$ cat src/rtl/id_issue_scoreboard_if.sv
// Decode-to-EX handshake bundle for id_issue_scoreboard: decode slot in, registered controls out.
// slave = scoreboard side, master = surrounding pipeline / testbench side.
interface id_issue_scoreboard_if #(
    parameter int unsigned REG_ADDR_W = 5
);
    logic                  in_valid;
    logic                  in_ready;
    logic [6:0]            opcode;
    logic [2:0]            funct3;
    logic [6:0]            funct7;
    logic [REG_ADDR_W-1:0] rs1_addr;
    logic [REG_ADDR_W-1:0] rs2_addr;
    logic [REG_ADDR_W-1:0] rd_addr;
    logic                  out_valid;
    logic                  out_ready;
    logic                  rs1_re;
    logic                  rs2_re;
    logic                  rd_we;
    logic                  mem_re;
    logic                  mem_we;
    logic                  illegal;
    logic [REG_ADDR_W-1:0] out_rd_addr;

    modport slave (
        input  in_valid, opcode, funct3, funct7, rs1_addr, rs2_addr, rd_addr, out_ready,
        output in_ready, out_valid, rs1_re, rs2_re, rd_we, mem_re, mem_we, illegal, out_rd_addr
    );

    modport master (
        output in_valid, opcode, funct3, funct7, rs1_addr, rs2_addr, rd_addr, out_ready,
        input  in_ready, out_valid, rs1_re, rs2_re, rd_we, mem_re, mem_we, illegal, out_rd_addr
    );
endinterface

$ cat src/rtl/id_issue_scoreboard.sv
// RV32I decode-stage issue controller with per-register RAW scoreboard and 1-entry output stage.
// Define SCB_FORWARD_EN when an EX/MEM bypass exists: only load-use then stalls (one bubble).
module id_issue_scoreboard #(
    parameter int unsigned REG_NUM    = 32,
    parameter int unsigned REG_ADDR_W = 5,
    parameter int unsigned ALU_LAT    = 2,
    parameter int unsigned LOAD_LAT   = 3,
    parameter int unsigned CNT_W      = 3
) (
    input logic                          clk,
    input logic                          rst,
    input logic                          flush,
    id_issue_scoreboard_if.slave         dec_io
);
    localparam logic [6:0] OpImm  = 7'b0010011;
    localparam logic [6:0] OpReg  = 7'b0110011;
    localparam logic [6:0] OpLoad = 7'b0000011;
    localparam logic [6:0] OpStor = 7'b0100011;
    localparam logic [6:0] OpBrch = 7'b1100011;
    localparam logic [6:0] OpLui  = 7'b0110111;
    localparam logic [6:0] OpAuip = 7'b0010111;
    localparam logic [6:0] OpJal  = 7'b1101111;
    localparam logic [6:0] OpJalr = 7'b1100111;
    localparam logic [6:0] F7Alt  = 7'b0100000;

    localparam logic [CNT_W-1:0] AluCnt = CNT_W'(ALU_LAT);
    localparam logic [CNT_W-1:0] LdCnt  = CNT_W'(LOAD_LAT);

    logic       legal;
    logic       rs1_dec, rs2_dec, rd_dec, mrd_dec, mwr_dec;
    logic       rs1_re_dec, rs2_re_dec, rd_we_dec, mem_re_dec, mem_we_dec, illegal_dec;
    logic       pend_rs1, pend_rs2, hazard, issue;

    logic [CNT_W-1:0] cnt_q [REG_NUM];
    logic [CNT_W-1:0] cnt_d [REG_NUM];

    logic                  out_valid_q, out_valid_d;
    logic                  rs1_re_q, rs1_re_d;
    logic                  rs2_re_q, rs2_re_d;
    logic                  rd_we_q, rd_we_d;
    logic                  mem_re_q, mem_re_d;
    logic                  mem_we_q, mem_we_d;
    logic                  illegal_q, illegal_d;
    logic [REG_ADDR_W-1:0] rd_addr_q, rd_addr_d;

    always_comb begin
        legal   = 1'b1;
        rs1_dec = 1'b0;
        rs2_dec = 1'b0;
        rd_dec  = 1'b0;
        mrd_dec = 1'b0;
        mwr_dec = 1'b0;
        case (dec_io.opcode)
            OpImm: begin
                rs1_dec = 1'b1;
                rd_dec  = 1'b1;
                if (dec_io.funct3 == 3'b001) begin
                    legal = (dec_io.funct7 == 7'd0);
                end else if (dec_io.funct3 == 3'b101) begin
                    legal = (dec_io.funct7 == 7'd0) || (dec_io.funct7 == F7Alt);
                end
            end
            OpReg: begin
                rs1_dec = 1'b1;
                rs2_dec = 1'b1;
                rd_dec  = 1'b1;
                legal   = (dec_io.funct7 == 7'd0) ||
                          ((dec_io.funct7 == F7Alt) &&
                           ((dec_io.funct3 == 3'b000) || (dec_io.funct3 == 3'b101)));
            end
            OpLoad: begin
                rs1_dec = 1'b1;
                rd_dec  = 1'b1;
                mrd_dec = 1'b1;
                legal   = (dec_io.funct3 != 3'b011) && (dec_io.funct3 != 3'b110) &&
                          (dec_io.funct3 != 3'b111);
            end
            OpStor: begin
                rs1_dec = 1'b1;
                rs2_dec = 1'b1;
                mwr_dec = 1'b1;
                legal   = (dec_io.funct3 <= 3'b010);
            end
            OpBrch: begin
                rs1_dec = 1'b1;
                rs2_dec = 1'b1;
                legal   = (dec_io.funct3 != 3'b010) && (dec_io.funct3 != 3'b011);
            end
            OpLui, OpAuip, OpJal: rd_dec = 1'b1;
            OpJalr: begin
                rs1_dec = 1'b1;
                rd_dec  = 1'b1;
                legal   = (dec_io.funct3 == 3'b000);
            end
            default: legal = 1'b0;
        endcase
    end

    // Illegal encodings carry no enables so they can never touch the scoreboard.
    assign rs1_re_dec  = legal & rs1_dec;
    assign rs2_re_dec  = legal & rs2_dec;
    assign rd_we_dec   = legal & rd_dec & (dec_io.rd_addr != '0);
    assign mem_re_dec  = legal & mrd_dec;
    assign mem_we_dec  = legal & mwr_dec;
    assign illegal_dec = ~legal;

`ifdef SCB_FORWARD_EN
    logic is_ld_q [REG_NUM];
    logic is_ld_d [REG_NUM];

    // With bypass, only a load still in its first cycle after issue is unreachable.
    assign pend_rs1 = is_ld_q[dec_io.rs1_addr] && (cnt_q[dec_io.rs1_addr] == LdCnt);
    assign pend_rs2 = is_ld_q[dec_io.rs2_addr] && (cnt_q[dec_io.rs2_addr] == LdCnt);
`else
    assign pend_rs1 = (cnt_q[dec_io.rs1_addr] != '0);
    assign pend_rs2 = (cnt_q[dec_io.rs2_addr] != '0);
`endif

    assign hazard          = (rs1_re_dec & pend_rs1) | (rs2_re_dec & pend_rs2);
    assign dec_io.in_ready = (~out_valid_q | dec_io.out_ready) & ~hazard & ~flush;
    assign issue           = dec_io.in_valid & dec_io.in_ready;

    always_comb begin
        cnt_d[0] = '0;
        for (int r = 1; r < REG_NUM; r++) begin
            cnt_d[r] = cnt_q[r];
            if (dec_io.out_ready && (cnt_q[r] != '0)) begin
                cnt_d[r] = cnt_q[r] - 1'b1;
            end
            if (issue && rd_we_dec && (dec_io.rd_addr == REG_ADDR_W'(r))) begin
                cnt_d[r] = mem_re_dec ? LdCnt : AluCnt;
            end
        end
    end

`ifdef SCB_FORWARD_EN
    always_comb begin
        is_ld_d[0] = 1'b0;
        for (int r = 1; r < REG_NUM; r++) begin
            is_ld_d[r] = is_ld_q[r];
            if (issue && rd_we_dec && (dec_io.rd_addr == REG_ADDR_W'(r))) begin
                is_ld_d[r] = mem_re_dec;
            end
        end
    end

    always_ff @(posedge clk) begin
        if (rst) begin
            is_ld_q <= '{default: 1'b0};
        end else begin
            is_ld_q <= is_ld_d;
        end
    end
`endif

    always_comb begin
        out_valid_d = out_valid_q;
        rs1_re_d    = rs1_re_q;
        rs2_re_d    = rs2_re_q;
        rd_we_d     = rd_we_q;
        mem_re_d    = mem_re_q;
        mem_we_d    = mem_we_q;
        illegal_d   = illegal_q;
        rd_addr_d   = rd_addr_q;
        if (issue) begin
            out_valid_d = 1'b1;
            rs1_re_d    = rs1_re_dec;
            rs2_re_d    = rs2_re_dec;
            rd_we_d     = rd_we_dec;
            mem_re_d    = mem_re_dec;
            mem_we_d    = mem_we_dec;
            illegal_d   = illegal_dec;
            rd_addr_d   = dec_io.rd_addr;
        end else if (flush || dec_io.out_ready) begin
            out_valid_d = 1'b0;
        end
    end

    always_ff @(posedge clk) begin
        if (rst) begin
            cnt_q       <= '{default: '0};
            out_valid_q <= 1'b0;
            rs1_re_q    <= 1'b0;
            rs2_re_q    <= 1'b0;
            rd_we_q     <= 1'b0;
            mem_re_q    <= 1'b0;
            mem_we_q    <= 1'b0;
            illegal_q   <= 1'b0;
            rd_addr_q   <= '0;
        end else begin
            cnt_q       <= cnt_d;
            out_valid_q <= out_valid_d;
            rs1_re_q    <= rs1_re_d;
            rs2_re_q    <= rs2_re_d;
            rd_we_q     <= rd_we_d;
            mem_re_q    <= mem_re_d;
            mem_we_q    <= mem_we_d;
            illegal_q   <= illegal_d;
            rd_addr_q   <= rd_addr_d;
        end
    end

    assign dec_io.out_valid   = out_valid_q;
    assign dec_io.rs1_re      = rs1_re_q;
    assign dec_io.rs2_re      = rs2_re_q;
    assign dec_io.rd_we       = rd_we_q;
    assign dec_io.mem_re      = mem_re_q;
    assign dec_io.mem_we      = mem_we_q;
    assign dec_io.illegal     = illegal_q;
    assign dec_io.out_rd_addr = rd_addr_q;
endmodule

$ cat src/flat_wrapper.sv
// flat-port wrapper written by rule: the top's interface ports become plain ports
module id_issue_scoreboard_flat 
#(
    parameter int unsigned REG_NUM    = 32,
    parameter int unsigned REG_ADDR_W = 5,
    parameter int unsigned ALU_LAT    = 2,
    parameter int unsigned LOAD_LAT   = 3,
    parameter int unsigned CNT_W      = 3
)
  (clk, rst, flush, dec_io_in_valid, dec_io_opcode, dec_io_funct3, dec_io_funct7, dec_io_rs1_addr, dec_io_rs2_addr, dec_io_rd_addr, dec_io_out_ready, dec_io_in_ready, dec_io_out_valid, dec_io_rs1_re, dec_io_rs2_re, dec_io_rd_we, dec_io_mem_re, dec_io_mem_we, dec_io_illegal, dec_io_out_rd_addr);
  id_issue_scoreboard_if #(.REG_ADDR_W(REG_ADDR_W)) dec_io_i ();
  input logic clk;
  input logic rst;
  input logic flush;
  input wire logic [$bits(dec_io_i.in_valid)-1:0] dec_io_in_valid;
  input wire logic [$bits(dec_io_i.opcode)-1:0] dec_io_opcode;
  input wire logic [$bits(dec_io_i.funct3)-1:0] dec_io_funct3;
  input wire logic [$bits(dec_io_i.funct7)-1:0] dec_io_funct7;
  input wire logic [$bits(dec_io_i.rs1_addr)-1:0] dec_io_rs1_addr;
  input wire logic [$bits(dec_io_i.rs2_addr)-1:0] dec_io_rs2_addr;
  input wire logic [$bits(dec_io_i.rd_addr)-1:0] dec_io_rd_addr;
  input wire logic [$bits(dec_io_i.out_ready)-1:0] dec_io_out_ready;
  output wire logic [$bits(dec_io_i.in_ready)-1:0] dec_io_in_ready;
  output wire logic [$bits(dec_io_i.out_valid)-1:0] dec_io_out_valid;
  output wire logic [$bits(dec_io_i.rs1_re)-1:0] dec_io_rs1_re;
  output wire logic [$bits(dec_io_i.rs2_re)-1:0] dec_io_rs2_re;
  output wire logic [$bits(dec_io_i.rd_we)-1:0] dec_io_rd_we;
  output wire logic [$bits(dec_io_i.mem_re)-1:0] dec_io_mem_re;
  output wire logic [$bits(dec_io_i.mem_we)-1:0] dec_io_mem_we;
  output wire logic [$bits(dec_io_i.illegal)-1:0] dec_io_illegal;
  output wire logic [$bits(dec_io_i.out_rd_addr)-1:0] dec_io_out_rd_addr;
  assign dec_io_i.in_valid = dec_io_in_valid;
  assign dec_io_i.opcode = dec_io_opcode;
  assign dec_io_i.funct3 = dec_io_funct3;
  assign dec_io_i.funct7 = dec_io_funct7;
  assign dec_io_i.rs1_addr = dec_io_rs1_addr;
  assign dec_io_i.rs2_addr = dec_io_rs2_addr;
  assign dec_io_i.rd_addr = dec_io_rd_addr;
  assign dec_io_i.out_ready = dec_io_out_ready;
  assign dec_io_in_ready = dec_io_i.in_ready;
  assign dec_io_out_valid = dec_io_i.out_valid;
  assign dec_io_rs1_re = dec_io_i.rs1_re;
  assign dec_io_rs2_re = dec_io_i.rs2_re;
  assign dec_io_rd_we = dec_io_i.rd_we;
  assign dec_io_mem_re = dec_io_i.mem_re;
  assign dec_io_mem_we = dec_io_i.mem_we;
  assign dec_io_illegal = dec_io_i.illegal;
  assign dec_io_out_rd_addr = dec_io_i.out_rd_addr;
  id_issue_scoreboard #(.REG_NUM(REG_NUM), .REG_ADDR_W(REG_ADDR_W), .ALU_LAT(ALU_LAT), .LOAD_LAT(LOAD_LAT), .CNT_W(CNT_W)) u_core (.clk(clk), .rst(rst), .flush(flush), .dec_io(dec_io_i));
endmodule
$ cat config.mk
export PLATFORM = ihp-sg13g2
export DESIGN_NAME = id_issue_scoreboard_flat
export DESIGN_NICKNAME = d
export VERILOG_FILES = /design/src/rtl/id_issue_scoreboard_if.sv /design/src/rtl/id_issue_scoreboard.sv /design/src/flat_wrapper.sv
export SDC_FILE = /design/constraint.sdc
export NUM_CORES = 1
export LEC_CHECK = 0
export CAP_MARGIN = 20
export CORE_UTILIZATION = 60
export DETAILED_ROUTE_END_ITERATION = 8
export DONT_BUFFER_PORTS = 1
export GPL_TIMING_DRIVEN = 1
export PLACE_DENSITY = 0.78
export SYNTH_ARGS = -nofsm -noshare
export SYNTH_HDL_FRONTEND = slang
export SYNTH_SLANG_ARGS = --single-unit
$ cat constraint.sdc
create_clock -name clk -period 1.9 [get_ports clk]
set_input_delay 0.095 -clock clk [delete_from_list [all_inputs] [get_ports clk]]
set_output_delay 0.095 -clock clk [all_outputs]
set_load 0.01 [all_outputs]
# ---- Word level (Yosys, flattened, before mapping)
# Index checks and enable logic that the tools add are counted.
dict set report totals {
  inputBits 37
  reg_bits 105
  output_inout_bits 13
}
dict set report classes {
  mux 79
  n_reduce_logical 143
  bitwise 19
  n_lt_le_gt_ge 3
  n_eq_ne 47
  n_addsub 31
}
# cell n
set op_table {}
lappend op_table {{$mux W3} 66}
lappend op_table {{$reduce_bool A3 Y1} 33}
lappend op_table {{$sub A3 B1 Y3 const B} 31}
lappend op_table {{$eq A5 B5 Y1 const B} 16}
lappend op_table {{$logic_and A1 B1 Y1} 67}
lappend op_table {{$reduce_bool A2 Y1} 32}
lappend op_table {{$eq A5 B4 Y1 const B} 8}
lappend op_table {{$bmux W3 S5} 2}
lappend op_table {{$eq A7 B6 Y1 const B} 4}
lappend op_table {{$eq A7 B7 Y1 const B} 3}
lappend op_table {{$eq A5 B3 Y1 const B} 4}
lappend op_table {{$eq A7 B5 Y1 const B} 2}
lappend op_table {{$ge A6 B6 Y1 const B} 2}
lappend op_table {{$not A5 Y6} 2}
lappend op_table {{$and A1 B1 Y1} 11}
lappend op_table {{$eq A5 B2 Y1 const B} 2}
lappend op_table {{$mux W1} 10}
lappend op_table {{$eq A7 B2 Y1 const B} 1}
lappend op_table {{$logic_not A7 Y1} 1}
lappend op_table {{$pmux W1 S7} 1}
lappend op_table {{$reduce_or A7 Y1} 1}
lappend op_table {{$ne A3 B2 Y1 const B} 2}
lappend op_table {{$ne A3 B3 Y1 const B} 2}
lappend op_table {{$reduce_or A3 Y1} 2}
lappend op_table {{10 further kinds} 17}

# ---- Longest topological paths before layout
# Gate-level depths: netlist of run 1.
dict set report logic_depth {
  ltp_word 15
  ltp_mapped 12
}

# ---- Least setup slack after synthesis of run 1
# Ideal clock, no wire load.
dict set report synth_path {
  path_kind {input to register}
  start {input port dec_io_opcode[5]}
  end {register u_core.mem_re_q (netlist: u_core.dec_io.mem_re)}
  slack_ns 0.252
  t_required_ns 1.778
  path_stages 11
  setup_ns 0.122
  t_arrival_ns 1.525
  path_cell_list {buf_4 nand3b_1 or4_2 a21o_1 and3_2 a221oi_1 a221oi_1 buf_4 nand2_2 buf_8 mux2_1}
}
dict set report synth_via {
  elab_chain_cells 10
}
# element line_no
set synth_lines {}
lappend synth_lines {{start, declared} flat_wrapper.sv:16} ;# input wire logic [$bits(dec_io_i.opcode)-1:0] dec_io_opcode;
lappend synth_lines {{$eq A7 B6 Y1 (tied with other cells)} id_issue_scoreboard.sv:53} ;# case (dec_io.opcode)
lappend synth_lines {{$reduce_or A3 Y1 / $reduce_or A6 Y1 (equally long branches)} n/a}
lappend synth_lines {{$pmux W1 S7 / $mux W1 (equally long branches)} id_issue_scoreboard.sv:53}
lappend synth_lines {{$and A1 B1 Y1, on equally long branches} {id_issue_scoreboard.sv:100, id_issue_scoreboard.sv:101}}
lappend synth_lines {{$and A1 B1 Y1} id_issue_scoreboard.sv:119} ;# assign hazard = (rs1_re_dec & pend_rs1) | (rs2_re_dec & pend_rs2);
lappend synth_lines {{$or A1 B1 Y1 (*)} id_issue_scoreboard.sv:119}
lappend synth_lines {{$not A1 Y1 (*)} id_issue_scoreboard.sv:120} ;# assign dec_io.in_ready = (~out_valid_q | dec_io.out_ready) & ~hazard & ~flush;
lappend synth_lines {{$and A1 B1 Y1 (*) (2 in series)} id_issue_scoreboard.sv:120}
lappend synth_lines {{named net dec_io_in_ready} flat_wrapper.sv:23} ;# output wire logic [$bits(dec_io_i.in_ready)-1:0] dec_io_in_ready;
lappend synth_lines {{$and A1 B1 Y1 (*)} id_issue_scoreboard.sv:121} ;# assign issue = dec_io.in_valid & dec_io.in_ready;
lappend synth_lines {{end signal, assigned} id_issue_scoreboard.sv:196} ;# mem_re_q <= mem_re_d;
lappend synth_lines {{end, declared} id_issue_scoreboard.sv:41} ;# logic mem_re_q, mem_re_d;
# The timed path passes the listed nets; every way through them passes the cells marked *.
# A chain may end at the register's enable or synchronous reset.

# ---- Worst setup path after layout of run 1
dict set report layout_path {
  start {register u_core.cnt_q[52] (netlist bit)}
  end {register u_core.cnt_q[3] (netlist bit)}
}
dict set report layout_via {
  elab_chain_cells 13
}
# element line_no
set layout_lines {}
lappend layout_lines {{start, declared} id_issue_scoreboard.sv:34} ;# logic [CNT_W-1:0] cnt_q [REG_NUM];
lappend layout_lines {{start signal, assigned} id_issue_scoreboard.sv:191} ;# cnt_q <= cnt_d;
lappend layout_lines {{$bmux W3 S5, on equally long branches} {id_issue_scoreboard.sv:115, id_issue_scoreboard.sv:116}}
lappend layout_lines {{$mux W3, on equally long branches (2 in series)} {id_issue_scoreboard.sv:115, id_issue_scoreboard.sv:116}}
lappend layout_lines {{$reduce_bool A3 Y1, on equally long branches} {id_issue_scoreboard.sv:115, id_issue_scoreboard.sv:116}}
lappend layout_lines {{$and A1 B1 Y1} id_issue_scoreboard.sv:119}
lappend layout_lines {{$or A1 B1 Y1 (*)} id_issue_scoreboard.sv:119}
lappend layout_lines {{$not A1 Y1 (*)} id_issue_scoreboard.sv:120}
lappend layout_lines {{$and A1 B1 Y1 (*) (2 in series)} id_issue_scoreboard.sv:120}
lappend layout_lines {{$and A1 B1 Y1 (*)} id_issue_scoreboard.sv:121}
lappend layout_lines {{$logic_and A1 B1 Y1 (*) (2 in series)} id_issue_scoreboard.sv:130} ;# if (issue && rd_we_dec && (dec_io.rd_addr == REG_ADDR_W'(r))) begin
lappend layout_lines {{$mux W3 / $reduce_bool A2 Y1 (equally long branches)} n/a}
# Every way passes the cells marked *; elsewhere a longest branch is shown, timed or not. The select of a mux whose other input is x is not followed.

==> results by group, run 1 <==
Pwr
  – Gate power share: approximately 5.1%
  – Pwr dens: between 300 and 400 nW/um^2
  – Sw Pwr: 0.8285 mW
  – Sequential fraction of design power: 57.7%
  – Pleak: roughly 470 nW
  – Switch share: 15.90%
  – Max VDD drop: 5113 uV
  – Clock share of power: a little under two fifths
  – Internal power: 4.381 mW

Run
  – Maxcap violations: 0

STA
  – Slew HR: 87.31%
  – Max-slew violation count: 0
  – Worst setup margin: around 0.064 ns
  – Fin Hold WS: 0.009756 ns
  – Worst-Margin Slew: 0.3182 ns
  – Setup violators final: 0
  – Maximum clock rate: around 0.54 GHz
  – Final Skew: about 0.014 ns
  – Fin Setup TNS: 0 ns
  – Crit share post-route: 96.64%
  – Max-fanout violation count: 1
  – Minimum clock period: roughly 1.8 ns
  – RSZ-0062 raised after global routing: true
  – Final hold vios: 0

Placement
  – Placed Cells: just under 1000
  – HPWL after DPL: about 19000 um
  – Placement Setup Slack: -0.1002 ns
  – GPL Wtd Cong: between 0.5 and 0.6
  – Area after DPL: about 13000 um^2
  – IO Port Bufs: 0

Layout
  – Area of the multi-input gates: around 6700 um^2
  – Proportion of layout cells with a drive suffix above 1: approximately 6.5%
  – Nets: roughly 1100
  – Cell area after layout: ~15000 um^2
  – Area grow syn2layout: 14.18%
  – # diodes: 0
  – Finished Layout Cells: 1029
  – Number of fillers in the final layout: between 1000 and 1500
  – Reg area: between 5000 and 6000 um^2

Synthesis
  – Yosys Warn Count: 1
  – Cells after synthesis: between 800 and 900
  – Post-synthesis register bit count: approximately 110
  – Sequential fraction of the synthesis area: approximately two fifths
  – Post-Syn Area: between 10000 and 15000 um^2
  – Number of library cell types mapped by synthesis: 38
  – Most used DFF post-synth: dfrbpq_1
  – Synth area leader: dfrbpq_1
  – Post-synth top cells: a21oi_1 (120), dfrbpq_1 (105), nor3_1 (82)
  – Synth area leaders: dfrbpq_1 (40%), a21oi_1 (8.5%), nor3_1 (5.8%)
  – Synth Area per Inst: 14.49 um^2
  – Top-count cell post-synth: a21oi_1
  – Yosys top cell area share: between 40 and 50%

Run status
  – Status: finished with violations
  – Failing checks: max-fanout violations

Critical path
  – Most Frequent Cell on Critical Path: a221oi_1
  – Critical Path Source Type: flop
  – FF-to-FF setup slack: 0.06 ns
  – R2r endpoint: u_core.cnt_q[3]
  – Crit end category: flop
  – Crit. path cell count: 10
  – CP delay by family, top: simple AND/OR/NAND/NOR gates
  – R2r worst-path depth: 10
  – R2r startpoint: u_core.cnt_q[52]
  – Crit path DAT: about 2 ns
  – Crit path buffers/inverters: 2
  – CP cell instances: nor3_2 > a221oi_1 > nor4_2 > a221oi_1 > or4_2 > a221oi_1 > buf_8 > buf_1 > nand2_1 > mux2_1
  – Critical Path Max Stage Delay: about 0.27 ns
  – Slowest-stage cell, CP: or4_2
  – Crit path launch: u_core.cnt_q[52]
  – Crit Path Class: flop to flop
  – Critical path capture point: u_core.cnt_q[3]
  – Critical Path RT: between 2 and 2.5 ns
  – CP max FO: 7

Drt
  – Drt total wl: between 20000 and 30000 um
  – First-pass DRT Iterations: 7
  – Vias/cell: roughly 6.4
  – Initial detailed-routing violation count: between 400 and 500
  – Post-route ant nets: 0
  – DRC errors left: 0
  – Routed via count: around 6600
  – WL per Instance: roughly 26 um

Global route
  – Pin count of the biggest net entering global routing: 75
  – Vias in the first global route: about 6300
  – GR Overflow Total: 0
  – Initial antenna violation count: 0
  – Global-route wire length before repair: between 40000 and 50000 um
  – Global-route usage over all layers: between 10% and 20%

CTS
  – CTS root buffer: buf_8
  – Clock Sinks: 105
  – Worst-case clock buffer depth: 2
  – CTS tree: built
  – Skew-Pair Late Insertion Delay: 0.31 ns
  – CTS buffer count: 17
  – Clock-pin slew on the worst setup and hold paths: ~0.03 ns
  – Htree depth: 4

Floorplan
  – Ports: 50
  – Core area: ~21000 um^2
  – Chip height: about 180 um
  – Die area: 32650 um^2
  – Die X: approximately 180 um
  – Initial Util: around three fifths
  – Tap Cells: 0
  – Site Rows: 38

Hold path
  – Hold Crit Class: input pin to flop
final cells by class:
class / count / area share (%)
inverters: 61 / 2.284
clock inverters: 7 / 0.2621
flip-flops and latches: 105 / 35.43
tie cells: 105 / 5.241
multi-input cells: 651 / 45.99
clock buffers: 17 / 5.154
repair buffers: 83 / 5.641
power by group through the flow:
stage               clock [mW]  sequential (mW)  combinational (mW)
finish                    1.94             3.01               0.268
global route              2.04             3.00               0.294
CTS                       1.96             3.01               0.249
detailed placement           0             3.03               0.217
global placement             0             3.03               0.214
floorplan                    0             3.03               0.230
layout by cell type (no fill, tap or decap), types with 7 or more instances in the layout:
cell,count
nand4_1,12
dfrbpq_1,101
nor4_1,16
a221oi_1,15
or2_1,19
nand3_1,36
tiehi,105
a22oi_1,10
buf_16,16
nor3_1,75
nand2_1,29
buf_1,53
mux2_1,35
inv_1,68
a21o_1,9
dlygate4sd3_1,10
o21ai_1,21
nand2b_1,57
buf_2,10
and4_1,27
or3_1,7
nor2b_1,30
and2_1,20
nor3_2,7
a21oi_1,119
nor2_1,74
sequential cells by signal (all words and copies together) (netlist names):
name                       flops
u_core.dec_io.illegal          1
u_core.dec_io.out_rd_addr      5
u_core.dec_io.rs2_re           1
u_core.dec_io.mem_we           1
u_core.dec_io.mem_re           1
u_core.dec_io.rs1_re           1
u_core.dec_io.rd_we            1
u_core.dec_io.out_valid        1
u_core.cnt_q                  93
worst min-delay path by stage:
stage | startpoint | end | slack (ns) | cells past startpoint
after floorplan | flush | u_core.dec_io.out_valid | 0.23 | 2
after global placement | rst | u_core.dec_io.out_valid | 0.17 | 1
after detailed placement | rst | u_core.dec_io.out_valid | 0.18 | 1
after CTS | dec_io_rd_addr[3] | u_core.cnt_q[43] | 0.005 | 3
after global routing | dec_io_rd_addr[3] | u_core.cnt_q[43] | 0.009 | 3
final | dec_io_out_ready | u_core.cnt_q[30] | 0.01 | 3
per-stage QoR:
step / utilization, % / total power, mW
after floorplan: - / 3.263
after global placement: 64.03 / 3.248
after detailed placement: 64.03 / 3.252
after CTS: 68.76 / 5.218
after global routing: 69.82 / 5.343
final: 69.82 / 5.210
worst min-delay path: cells and delay by family:
| family | cells | cell delay [ns] |
|---|---|---|
| xor gates and xnor gates | 1 | 0.06 |
| AOI/OAI and AO/OA | 1 | 0.05 |
| and+or+nand+nor | 1 | 0.08 |
cells by family (layout without fill, tap and decap cells):
kind of cell    count (synthesis)  count (layout)  synth area share (%)
flops                         105             105                 40.40
xor+xnor                        3               3                0.3420
mux                            40              40                 6.056
simple gates                  433             433                 31.85
compound gates                175             175                 13.51
other cells                     1             105               0.05700
buf+inv                       122             168                 7.794
metal layers:
layer / track usage (%) / up-vias / wire length [um]
Metal5: 0 / - / 0
Metal4: 0.3555 / 0 / 1152
Metal3: 17.74 / 188 / 12440
Metal2: 26.30 / 3027 / 13270
Metal1: - / 3355 / -
timing repair:
item,in CTS,in global routing
hold endpoints to repair,68,0
pin swaps,1,13
setup buffers,1,5
cloned,0,0
endpoints found under the setup margin,31,61
gates resized for setup,3,14
hold buffers,10,0
Note: power is estimated with default switching activity, not from simulation.
==> run 2: changes to the inputs <==
--- a/config.mk
+++ b/config.mk
@@ -6,11 +6,13 @@
 export NUM_CORES = 1
 export LEC_CHECK = 0
 export CAP_MARGIN = 20
+export CORE_ASPECT_RATIO = 2
 export CORE_UTILIZATION = 60
 export DETAILED_ROUTE_END_ITERATION = 8
 export DONT_BUFFER_PORTS = 1
 export GPL_TIMING_DRIVEN = 1
 export PLACE_DENSITY = 0.78
+export SLEW_MARGIN = 10
 export SYNTH_ARGS = -nofsm -noshare
 export SYNTH_HDL_FRONTEND = slang
 export SYNTH_SLANG_ARGS = --single-unit
==> constraint.sdc (replaced) <==
create_clock -name clk -period 1.9 [get_ports clk]
set_input_delay 0.095 -clock clk [delete_from_list [all_inputs] [get_ports clk]]
set_output_delay 0.095 -clock clk [all_outputs]
set_load 0.005 [all_outputs]
==> run 2 against run 1 <==
The flow still finishes with violations (max-fanout violations). Final cell count grew 2.3%. Routed wire length grew 4.8%. Sequential power is essentially flat. Core utilization grew 1.2 points. Non-clock buffer count grew 24. Count of clock-buffer cells in the layout is the same. Hold slack gained 0.0049 ns. Combinational power is essentially flat. Critical endpoint is now u_core.cnt_q[37]. Highest routed layer is now Metal5.
==> results by group, run 2 (synthesized netlist as in run 1, its figures left out) <==
Run status
  – Status: finished with violations
  – Failing checks: max-fanout violations

Hold path
  – Hold Crit Class: input pin to flop
  – Min-delay src: rst

Layout
  – Finished Layout Cells: between 1000 and 1500
  – Final core utilization: 71.03%
  – Register with the most flip-flops: u_core.cnt_q
  – Area grow syn2layout: 16.96%
  – Proportion of layout cells with a drive suffix above 1: slightly above 6%
  – Max FFs per register: slightly above 90
  – Most common cell after layout, fill and taps aside: a21oi_1
  – Most frequent cells in the layout: a21oi_1 (119), tiehi (105), dfrbpq_1 (103)
  – Number of fillers in the final layout: 1015
  – Nets: 1085
  – Cell area after layout: between 10000 and 15000 um^2
  – # diodes: 0

STA
  – Maximum clock rate: 0.5507 GHz
  – Minimum clock period: about 1.8 ns
  – Crit share post-route: 95.57%
  – Max-slew violation count: 0
  – Max-fanout violation count: 1
  – Slew HR: between 80% and 90%
  – Setup violators final: 0
  – Worst setup margin: between 0.08 and 0.09 ns
  – Final Skew: 0.01617 ns
  – Worst-Margin Slew: ~0.31 ns
  – RSZ-0062 raised after global routing: true
  – Final hold vios: 0

Critical path
  – R2r startpoint: u_core.cnt_q[26]
  – Crit path DAT: between 1.5 and 2 ns
  – Crit Path Class: flop to flop
  – Crit path launch: u_core.cnt_q[26]
  – Crit end category: flop
  – Critical Path RT: between 2 and 2.5 ns
  – Critical Path Source Type: flop
  – CP max FO: 7

Global route
  – GR Overflow Total: 0
  – Initial antenna violation count: 0
  – Pin count of the biggest net entering global routing: 54
  – Vias in the first global route: about 6300
  – Global-route wire length before repair: approximately 43000 um
  – Global-route usage over all layers: roughly 11%

Drt
  – DRC errors left: 0
  – Routed via count: between 6000 and 7000
  – Drt total wl: approximately 28000 um
  – WL per Instance: 26.73 um
  – Initial detailed-routing violation count: 592
  – First-pass DRT Iterations: 4
  – Vias/cell: between 6 and 7
  – Post-route ant nets: 0

Placement
  – GPL Wtd Cong: between 0.5 and 0.6
  – Placed Cells: 988
  – Area after DPL: around 13000 um^2
  – Placement Setup Slack: -0.001686 ns
  – IO Port Bufs: 0
  – HPWL after DPL: 19700 um

CTS
  – Clock Sinks: 105
  – Clock-pin slew on the worst setup and hold paths: approximately 0.03 ns
  – Htree depth: 4
  – Skew-Pair Late Insertion Delay: 0.31 ns
  – CTS root buffer: buf_8
  – CTS buffer count: 17
  – Worst-case clock buffer depth: 2
  – CTS tree: built

Floorplan
  – Tap Cells: 0
  – Die area: ~33000 um^2
  – Initial Util: 60.73%
  – Chip height: roughly 240 um
  – Ports: 50
  – Core area: 20970 um^2
  – Site Rows: 54
  – Die X: approximately 140 um

Pwr
  – Pwr dens: between 300 and 400 nW/um^2
  – Pleak: between 400 and 500 nW
  – Power, Total: about 5.2 mW
  – Max VDD drop: 4174 uV

Run
  – Maxcap violations: 0
[run 2: cell count changes in the layout (fill, tap and decap cells not counted), sizes merged]
cell and delta:
dlygate4sd3 +18, buf +6
[run 2: worst max-delay path, stage by stage, from the launching register on]
cell,delay [ns]
dfrbpq_1,0.21
nor3_2,0.14
a21o_1,0.16
nand3_1,0.11
a221oi_1,0.24
nor4_2,0.12
a221oi_1,0.18
buf_4,0.18
nand3_1,0.10
buf_4,0.12
buf_1,0.07
a21oi_1,0.06
[run 2: final timing paths]
kind	to	slack, ns	depth (start not counted)
min reg2reg	u_core.cnt_q[41]	0.30	1
max	u_core.cnt_q[37]	0.08	11
min	u_core.dec_io.illegal	0.01	2
max reg2reg	u_core.cnt_q[37]	0.08	11
[run 2: area by class of cell]
type	count	area (um^2)	share of cell area [%]
clock buffer	17	749.3	5.032
clock inverter	7	38.10	0.2558
inverter	61	332.0	2.230
multi-input combinational	651	6675	44.82
sequential	105	5147	34.56
tie	105	762.0	5.117
timing repair buffer	107	1188	7.980
[run 2: timing repair]
item | 4_1_cts | 5_1_grt
setup endpoints to repair | 5 | 82
setup buffers | 0 | 2
pin swaps | 0 | 5
hold buffers | 26 | 2
hold endpoints to repair | 68 | 2
gates resized for setup | 1 | 15
[run 2: metrics by stage]
stage | TNS, ns | hold WS, ns
2_1_floorplan | 0 | 0.2348
3_3_place_gp | 0 | 0.1781
3_5_place_dp | -0.001686 | 0.1780
4_1_cts | 0 | 0.002507
5_1_grt | -0.02832 | 0.002572
6_report | 0 | 0.01462
[run 2: where the power goes]
part	internal [mW]	switching, mW
clock	1.27	0.672
combinational	0.111	0.159
sequential	3.00	0.00376
[run 2: routing by layer]
layer   up-vias  GRT usage [%]  wire (um)
Metal1     3408              -          -
Metal2     3153          33.83      15820
Metal3      270          14.41      10600
Metal4        5         0.2389       1693
Metal5        -              0         38
==> run 3: changes to the inputs <==
--- a/config.mk
+++ b/config.mk
@@ -11,6 +11,7 @@
 export DETAILED_ROUTE_END_ITERATION = 8
 export DONT_BUFFER_PORTS = 1
 export GPL_TIMING_DRIVEN = 1
+export HOLD_SLACK_MARGIN = 0.06
 export PLACE_DENSITY = 0.78
 export SLEW_MARGIN = 10
 export SYNTH_ARGS = -nofsm -noshare
==> run 3 against run 2 <==
The flow still finishes with violations (max-fanout violations). Clock power barely moved. Sequential cell count unchanged. Hold slack better by 0.032 ns. Global-route usage grew 0.32 points. Fmax grew 1.3%. Critical endpoint is now u_core.cnt_q[3]. Highest routed layer unchanged.
==> results by group, run 3 (synthesized netlist as in run 1, its figures left out) <==
Global route
  – Global-route usage over all layers: between 10% and 20%
  – Metal4 Usage GRT: less than 1%
  – Vias in the first global route: 6420
  – GRT busiest layer: Metal2
  – Global-route wire length before repair: 43990 um
  – Pin count of the biggest net entering global routing: 53
  – GR Overflow Total: 0
  – Metal3 Use GR: 14.50%
  – Initial antenna violation count: 0
  – GR Layer Usage Metal2: between 30% and 40%

STA
  – Final Skew: between 0.005 and 0.006 ns
  – Final hold vios: 0
  – Fin Hold WS: between 0.04 and 0.05 ns
  – RSZ-0062 raised after global routing: false
  – Max-fanout violation count: 1
  – Worst-Margin Slew: approximately 0.3 ns
  – Minimum clock period: roughly 1.8 ns
  – Maximum clock rate: 0.5578 GHz
  – Crit share post-route: 94.36%
  – Fin Setup TNS: 0 ns
  – Worst setup margin: roughly 0.11 ns
  – Max-slew violation count: 0
  – Slew HR: between 80% and 90%
  – Setup violators final: 0

Layout
  – Cell area after layout: 15140 um^2
  – Max FFs per register: 93
  – Most common cell after layout, fill and taps aside: a21oi_1
  – Area of the multi-input gates: around 6700 um^2
  – Most frequent cells in the layout: a21oi_1 (119), dfrbpq_1 (105), tiehi (105)
  – Nets: between 1000 and 1500
  – Area grow syn2layout: 18.89%
  – Finished Layout Cells: 1068
  – Proportion of layout cells with a drive suffix above 1: under 10%
  – Number of fillers in the final layout: 1008
  – # diodes: 0
  – Final core utilization: between 70% and 80%
  – Reg area: between 5000 and 6000 um^2
  – Register with the most flip-flops: u_core.cnt_q

Floorplan
  – Chip height: 241.0 um
  – Die X: between 100 and 150 um
  – Initial Util: about 61%
  – Ports: 50
  – Die area: about 33000 um^2
  – Tap Cells: 0
  – Site Rows: 54
  – Core area: ~21000 um^2

CTS
  – Clock-pin slew on the worst setup and hold paths: 0.03 ns
  – Clock Sinks: roughly 110
  – CTS root buffer: buf_8
  – Htree depth: 4
  – CTS tree: built
  – Setup Fix Bufs, Post-CTS: 0
  – Skew-Pair Late Insertion Delay: about 0.30 ns
  – Worst-case clock buffer depth: 2
  – CTS buffer count: 17

Pwr
  – Pleak: 447.5 nW
  – Pwr dens: around 340 nW/um^2
  – Max VDD drop: 4168 uV
  – Power, Total: about 5.2 mW

Critical path
  – CP cell instances: nor3_2 > a21o_1 > nand3_1 > a221oi_1 > nor4_2 > a221oi_1 > buf_4 > nand2_1 > buf_4 > mux2_1
  – Critical Path Max Stage Delay: about 0.22 ns
  – Crit path DAT: a little under 2 ns
  – Critical Path RT: 2.08 ns
  – Critical Path Source Type: flop
  – Crit Path Class: flop to flop
  – Slowest-stage cell, CP: a221oi_1
  – CP max FO: 7
  – Crit end category: flop

Placement
  – HPWL after DPL: 19700 um
  – Placement Setup Slack: -0.001686 ns
  – GPL Wtd Cong: 0.5440
  – IO Port Bufs: 0
  – Placed Cells: around 990
  – Area after DPL: between 10000 and 15000 um^2

Run status
  – Failing checks: max-fanout violations
  – Status: finished with violations

Drt
  – DRC errors left: 0
  – First-pass DRT Iterations: 5
  – Vias/cell: about 6.6
  – Post-route ant nets: 0
  – WL per Instance: approximately 27 um
  – Drt total wl: approximately 29000 um
  – Initial detailed-routing violation count: about 680
  – Routed via count: approximately 7100

Hold path
  – Hold Crit Class: input pin to flop

Run
  – Maxcap violations: 0
## run 3: cell count changes in the layout (fill, tap and decap cells not counted), sizes merged
cell / before / now
dlygate4sd3: 28 / 45
buf: 96 / 94
## run 3: layer usage
layer | routed length [um] | part of all wire [%]
Metal5 | 74 | 0.26
Metal4 | 2291 | 8.0
Metal2 | 15640 | 55
Metal3 | 10570 | 37
## run 3: critical path, delay by kind of cell (launching register included)
family | cells | cell delay (ns)
flops | 1 | 0.21
simple gates | 4 | 0.48
mux | 1 | 0.13
buf+inv | 2 | 0.28
compound gates | 3 | 0.56
## run 3: report_power, final
part	switching (mW)	internal [mW]
combinational	0.160	0.110
clock	0.667	1.27
sequential	0.00377	3.00
total	0.830	4.38
## run 3: final cells by class
cell class	instances	area share, %
clock buffers	17	4.950
clock inverters	7	0.2517
inverters	61	2.193
multi-input cells	651	44.07
flip-flops and latches	105	33.98
tie cells	105	5.034
repair buffers	122	9.528
## run 3: final timing paths
path                                       start                to  slack [ns]  depth (start not counted)
worst max-delay path            u_core.cnt_q[26]   u_core.cnt_q[3]        0.11                         10
worst min-delay path            dec_io_out_ready  u_core.cnt_q[16]        0.05                          3
worst max register to register  u_core.cnt_q[26]   u_core.cnt_q[3]        0.11                         10
worst min register to register  u_core.cnt_q[41]  u_core.cnt_q[41]        0.30                          1
## run 3: repair_timing
item	CTS	global route
setup endpoints to repair	5	77
pin swaps	0	2
hold buffers	45	0
hold endpoints to repair	80	0
resized for setup	1	11
